--- src/rtl/mult_pipe.sv ---
// mult_pipe: pipelined RV32M multiplier (MUL/MULH/MULHSU/MULHU).
// Each stage adds one CH-bit chunk of the multiplier times the multiplicand
// into a running 2*XLEN sum. Stages have individual valid/ready flow control
// and branch-mask tracking, so mispredicted work dies wherever it sits.
//
// Handshake: a transfer happens on a rising edge when valid and ready are both
// high in the cycle before it. in_ready is ready of stage 0. Upstream may not
// retract in_valid before the transfer. out_valid/out_* are held stable while
// out_valid && !cdb_en. cdb_en is the ready of the last stage. Within a cycle,
// ready may depend combinationally on cdb_en.
module mult_pipe #(
  parameter int XLEN   = 32,
  parameter int STAGES = 4,
  parameter int TAG_W  = 6,
  parameter int BM_W   = 4
) (
  input  logic                          clock,
  input  logic                          reset,
  input  logic                          in_valid,
  output logic                          in_ready,
  input  logic [1:0]                    in_func,
  input  logic [XLEN-1:0]               in_rs1,
  input  logic [XLEN-1:0]               in_rs2,
  input  logic [TAG_W-1:0]              in_tag,
  input  logic [BM_W-1:0]               in_bm,
  input  logic [BM_W-1:0]               b_mm_resolve,
  input  logic                          b_mm_mispred,
  input  logic                          cdb_en,
  output logic                          out_valid,
  output logic [XLEN-1:0]               out_result,
  output logic [TAG_W-1:0]              out_tag,
  output logic [BM_W-1:0]               out_bm,
  output logic [$clog2(STAGES+1)-1:0]   occupancy
);

  localparam int W2    = 2 * XLEN;
  localparam int CH    = W2 / STAGES;
  localparam int LAST  = STAGES - 1;
  localparam int OCC_W = $clog2(STAGES + 1);

  // Stage registers
  logic [STAGES-1:0] valid_q;
  logic [W2-1:0]     mcand_q  [STAGES];
  logic [W2-1:0]     mplier_q [STAGES];
  logic [W2-1:0]     sum_q    [STAGES];
  logic [1:0]        func_q   [STAGES];
  logic [TAG_W-1:0]  tag_q    [STAGES];
  logic [BM_W-1:0]   bm_q     [STAGES];

  // Upstream source of each stage (stage 0 sources the request port)
  logic [STAGES-1:0] src_valid;
  logic [W2-1:0]     src_mcand  [STAGES];
  logic [W2-1:0]     src_mplier [STAGES];
  logic [W2-1:0]     src_sum    [STAGES];
  logic [1:0]        src_func   [STAGES];
  logic [TAG_W-1:0]  src_tag    [STAGES];
  logic [BM_W-1:0]   src_bm     [STAGES];

  logic [STAGES-1:0] rdy;
  logic [STAGES-1:0] src_kill;
  logic [STAGES-1:0] hold_kill;
  logic [STAGES-1:0] v_nxt;
  logic [W2-1:0]     sum_nxt    [STAGES];
  logic [OCC_W-1:0]  occ_nxt;
  logic [W2-1:0]     mcand_in;
  logic [W2-1:0]     mplier_in;
  logic              rdy_acc;

  // Operand extension: only MULHU treats rs1 as unsigned; MULHSU/MULHU treat rs2 as unsigned
  always_comb begin
    mcand_in  = (in_func == 2'b11) ? {{XLEN{1'b0}}, in_rs1}
                                   : {{XLEN{in_rs1[XLEN-1]}}, in_rs1};
    mplier_in = in_func[1] ? {{XLEN{1'b0}}, in_rs2}
                           : {{XLEN{in_rs2[XLEN-1]}}, in_rs2};
  end

  // Source mux: request port feeds stage 0, stage i-1 feeds stage i
  always_comb begin
    src_valid     = '0;
    src_valid[0]  = in_valid;
    src_mcand[0]  = mcand_in;
    src_mplier[0] = mplier_in;
    src_sum[0]    = '0;
    src_func[0]   = in_func;
    src_tag[0]    = in_tag;
    src_bm[0]     = in_bm;
    for (int i = 1; i < STAGES; i++) begin
      src_valid[i]  = valid_q[i-1];
      src_mcand[i]  = mcand_q[i-1];
      src_mplier[i] = mplier_q[i-1];
      src_sum[i]    = sum_q[i-1];
      src_func[i]   = func_q[i-1];
      src_tag[i]    = tag_q[i-1];
      src_bm[i]     = bm_q[i-1];
    end
  end

  // Ready chain, kill detection, next valids and the per-stage partial-product add.
  // ready_i = !valid_i || ready_(i+1) is flattened into a running OR from the output end.
  always_comb begin
    rdy       = '0;
    src_kill  = '0;
    hold_kill = '0;
    v_nxt     = '0;
    occ_nxt   = '0;
    rdy_acc   = cdb_en;
    for (int i = LAST; i >= 0; i--) begin
      rdy_acc = rdy_acc || !valid_q[i];
      rdy[i]  = rdy_acc;
    end
    for (int i = 0; i < STAGES; i++) begin
      src_kill[i]  = b_mm_mispred && (|(src_bm[i] & b_mm_resolve));
      hold_kill[i] = b_mm_mispred && (|(bm_q[i] & b_mm_resolve));
      v_nxt[i]     = rdy[i] ? (src_valid[i] && !src_kill[i])
                            : (valid_q[i] && !hold_kill[i]);
      occ_nxt      = occ_nxt + OCC_W'(v_nxt[i]);
      sum_nxt[i]   = src_sum[i]
                   + src_mcand[i] * {{(W2-CH){1'b0}}, src_mplier[i][CH-1:0]};
    end
  end

  // Stage registers: load from upstream when ready, otherwise hold; resolved bits clear everywhere
  always_ff @(posedge clock or negedge reset) begin
    if (!reset) begin
      valid_q   <= '0;
      occupancy <= '0;
      for (int i = 0; i < STAGES; i++) begin
        mcand_q[i]  <= '0;
        mplier_q[i] <= '0;
        sum_q[i]    <= '0;
        func_q[i]   <= '0;
        tag_q[i]    <= '0;
        bm_q[i]     <= '0;
      end
    end else begin
      valid_q   <= v_nxt;
      occupancy <= occ_nxt;
      for (int i = 0; i < STAGES; i++) begin
        if (rdy[i]) begin
          mcand_q[i]  <= src_mcand[i] << CH;
          mplier_q[i] <= src_mplier[i] >> CH;
          sum_q[i]    <= sum_nxt[i];
          func_q[i]   <= src_func[i];
          tag_q[i]    <= src_tag[i];
          bm_q[i]     <= src_bm[i] & ~b_mm_resolve;
        end else begin
          bm_q[i]     <= bm_q[i] & ~b_mm_resolve;
        end
      end
    end
  end

  // Output stage: masked combinationally by a resolve landing this cycle
  always_comb begin
    in_ready   = rdy[0];
    out_valid  = valid_q[LAST] && !hold_kill[LAST];
    out_result = (func_q[LAST] == 2'b00) ? sum_q[LAST][XLEN-1:0]
                                         : sum_q[LAST][W2-1:XLEN];
    out_tag    = tag_q[LAST];
    out_bm     = bm_q[LAST] & ~b_mm_resolve;
  end

endmodule

--- config.mk ---
export PLATFORM = asap7
export DESIGN_NAME = mult_pipe
export DESIGN_NICKNAME = d
export VERILOG_FILES = /design/src/rtl/mult_pipe.sv
export SDC_FILE = /design/constraint.sdc
export NUM_CORES = 2
export LEC_CHECK = 0
export BUFFER_PORTS_ARGS = -buffer_cell BUFx2_ASAP7_75t_R
export CORE_AREA = 1.5 1.5 42 42.2
export CORNER = BC
export DETAILED_ROUTE_END_ITERATION = 10
export DIE_AREA = 0 0 43.5 43.7
export GPL_ROUTABILITY_DRIVEN = 0
export PLACE_DENSITY = 0.75
export SLEW_MARGIN = 30
export SYNTH_ARGS = -nofsm -noshare
export SYNTH_HDL_FRONTEND = slang
export SYNTH_SLANG_ARGS = --single-unit
--- constraint.sdc ---
# times in ps, capacitances in fF
create_clock -name clock -period 1886 [get_ports clock]
set_input_delay 282.9 -clock clock [delete_from_list [all_inputs] [get_ports clock]]
set_output_delay 282.9 -clock clock [all_outputs]
set_load 2 [all_outputs]
==> impl_metrics.ini <==
[outcome]
outcome = finished, final reports clean

[grt]
grt_pass1_vias = 62100
grtUsageTotal = 0.134
grt-ovfl-total = 0
grt_pass1_wl_mm = 33.2
grt_max_degree = 128

[routing]
drc_errors = 0
m3_length_mm = 10.8
wire_per_inst_microns = 2.33
vias = 64700
dr.pass1.iters = 8
m2_length_mm = 6.64
dr.first_iter.drc_count = 1742
via_per_inst = 7.25
drtAntennaViolNets = 0
drt-total-wl_mm = 20.8
m4_length_mm = 2.97

[timing]
rsz0062_at_grt = no
max_slew_margin = 0.0767
drv_slew = 0
fmax_mhz = 916
fin_tns_setup_ps = 0
clock_skew_ps = 11.7
final_hold_viol_count = 0
setup_viol = 0
period_minus_slack_ps = 1091
finalCritPeriodShare = 0.579
tightest_slew_ps = 295

[logic_synthesis]
ys_ff_latch = 411
async_reset_ff_frac = 1.00
synth_largest_area_cell = FAx1
syn_inst = 8331
synth_top_area_share = 0.249
synthDistinctLibCells = 58
avgSynthCellArea_sq_um = 0.117
yosysSeqAreaShare = 0.160
yosys_warnings = 1
synthTopCellsByArea = FAx1, DFFASRHQNx1, INVx1
synth_common_cells = INVx1, FAx1, NOR2x1
synth-main-ff-cell = DFFASRHQNx1
yosysMostFrequentCell = INVx1
netlist_area_sq_um = 977

[clock_network]
tritoncts = done
numCtsBuffers = 25
cts_sinks = 411
ctsResizeCount = 0
root_buffer = BUFx8
cts_max_level = 1
cts_buffer_depth = 3
clk_pin_slew_ps = 21
post-cts-setup-buffers = 0
cts_hold_buf = 0
insertion_delay_ps = 84

[worst_setup_path]
critical_path_class = flop to flop
cp_max_fo = 24
worstSetupEndpointType = flop
worst_ep_arrival_time_ps = 1152
reg2reg_slack_ps = 795
cp.required_ps = 1947
path_common_cell = FAx1
crit_path_start_kind = flop
critPathTopFamily = adder cells
cp_slowest_stage_delay_ps = 113
slowest_stage = DFFASRHQNx1
worst-path-buf-inv = 3

[place]
place_hpwl_mm = 16.7
portBuffers = 131

[cells_and_area]
nets = 9807
seq_area_sq_um = 156
multiInputGateArea_sq_um = 696
antennaDiodeCount = 0
drive_above_1_share = 0.292
n_fill_cell = 8624
syn2layout_area_growth_pct = 2.60

[floorplan]
start_util = 0.596
die_h_microns = 43.7
dieArea_sq_mm = 0.00190
ioPinCount = 132
row_count = 150
fp.dieW_microns = 43.5
core_area_sq_mm = 0.00164

[hold_path]
hold_path.class = flop to flop

[job]
drv_cap = 0
sequential cells by signal, indices dropped and copies added, names as in the netlist:
register and count:
bm_q 16, func_q 8, mcand_q 81, mplier_q 19, occupancy 3, out_tag 6
src_sum 192, src_tag 18, sum_q 64, valid_q 4
placed cells by master (no fill, tap or decap), types with 30 or more instances in the layout:
cell type | synthesis | routed
BUFx3 | 1 | 33
OR2x2 | 217 | 216
AND3x1 | 101 | 101
INVx1 | 2145 | 2144
OR3x1 | 116 | 115
OA211x2 | 50 | 50
NAND2x1 | 209 | 209
AO21x1 | 254 | 254
MAJx2 | 270 | 270
XNOR2x2 | 456 | 456
FAx1 | 1190 | 1190
BUFx16f | 0 | 30
AOI21x1 | 220 | 220
NOR2x1 | 794 | 791
DFFASRHQNx1 | 411 | 411
OA21x2 | 171 | 171
AND2x2 | 788 | 788
BUFx2 | 401 | 131
XOR2x2 | 245 | 245
OAI21x1 | 49 | 49
TIEHIx1 | 1 | 411
worst paths after layout:
check	cells after the start	end	from
worst min register to register	1	sum_q[33]$_DFFE_PN0P_	src_sum[33]$_DFFE_PN0P_
max in group asynchronous	6	mplier_q[193]$_DFFE_PN0P_	reset
worst max register to register	34	src_sum[127]$_DFFE_PN0P_	mcand_q[208]$_DFFE_PN0P_
worst max-delay path	34	src_sum[127]$_DFFE_PN0P_	mcand_q[208]$_DFFE_PN0P_
worst min-delay path	1	sum_q[33]$_DFFE_PN0P_	src_sum[33]$_DFFE_PN0P_
min in group asynchronous	1	src_tag[3]$_DFFE_PN0P_	reset
stage by stage:
step	setup WS [ps]	util	area [sq um]	cells	hold WS, ps
4_1_cts	810	0.610	999	8915	27.7
6_report	795	0.612	1000	8923	30.3
2_1_floorplan	804	-	994	8741	37.3
5_1_grt	766	0.612	1000	8923	34.9
3_3_place_gp	760	0.603	988	8873	38.9
3_5_place_dp	754	0.603	988	8873	38.8
layout make-up:
cell class | instances | area share
multi-input combinational | 5354 | 0.694
clock buffer | 31 | 0.00869
clock inverter | 11 | 0.00256
timing repair buffer | 177 | 0.0158
sequential | 411 | 0.156
tap | 376 | 0.0109
tie | 411 | 0.0179
inverter | 2152 | 0.0942
logic make-up after synthesis:
logic type | Yosys count | share of synthesized area
flip-flops | 411 | 0.160
AND/OR/NAND/NOR | 2323 | 0.211
adder cells (fa/ha/maj) | 1460 | 0.285
AO/OA/AOI/OAI | 863 | 0.0995
buffers and inverters | 2565 | 0.128
other | 1 | 0.0000448
XOR/XNOR | 708 | 0.116
routing by layer:
| metal | global-route usage | share of wire |
|---|---|---|
| M7 | 0 | 0 |
| M4 | 0.0336 | 0.14 |
| M3 | 0.285 | 0.52 |
| M5 | 0.0151 | 0.018 |
| M6 | 0.0000322 | 0.00043 |
| M2 | 0.317 | 0.32 |
Power is not shown: default switching activity piles up to over one toggle a cycle in this logic, so the estimate is an artifact.
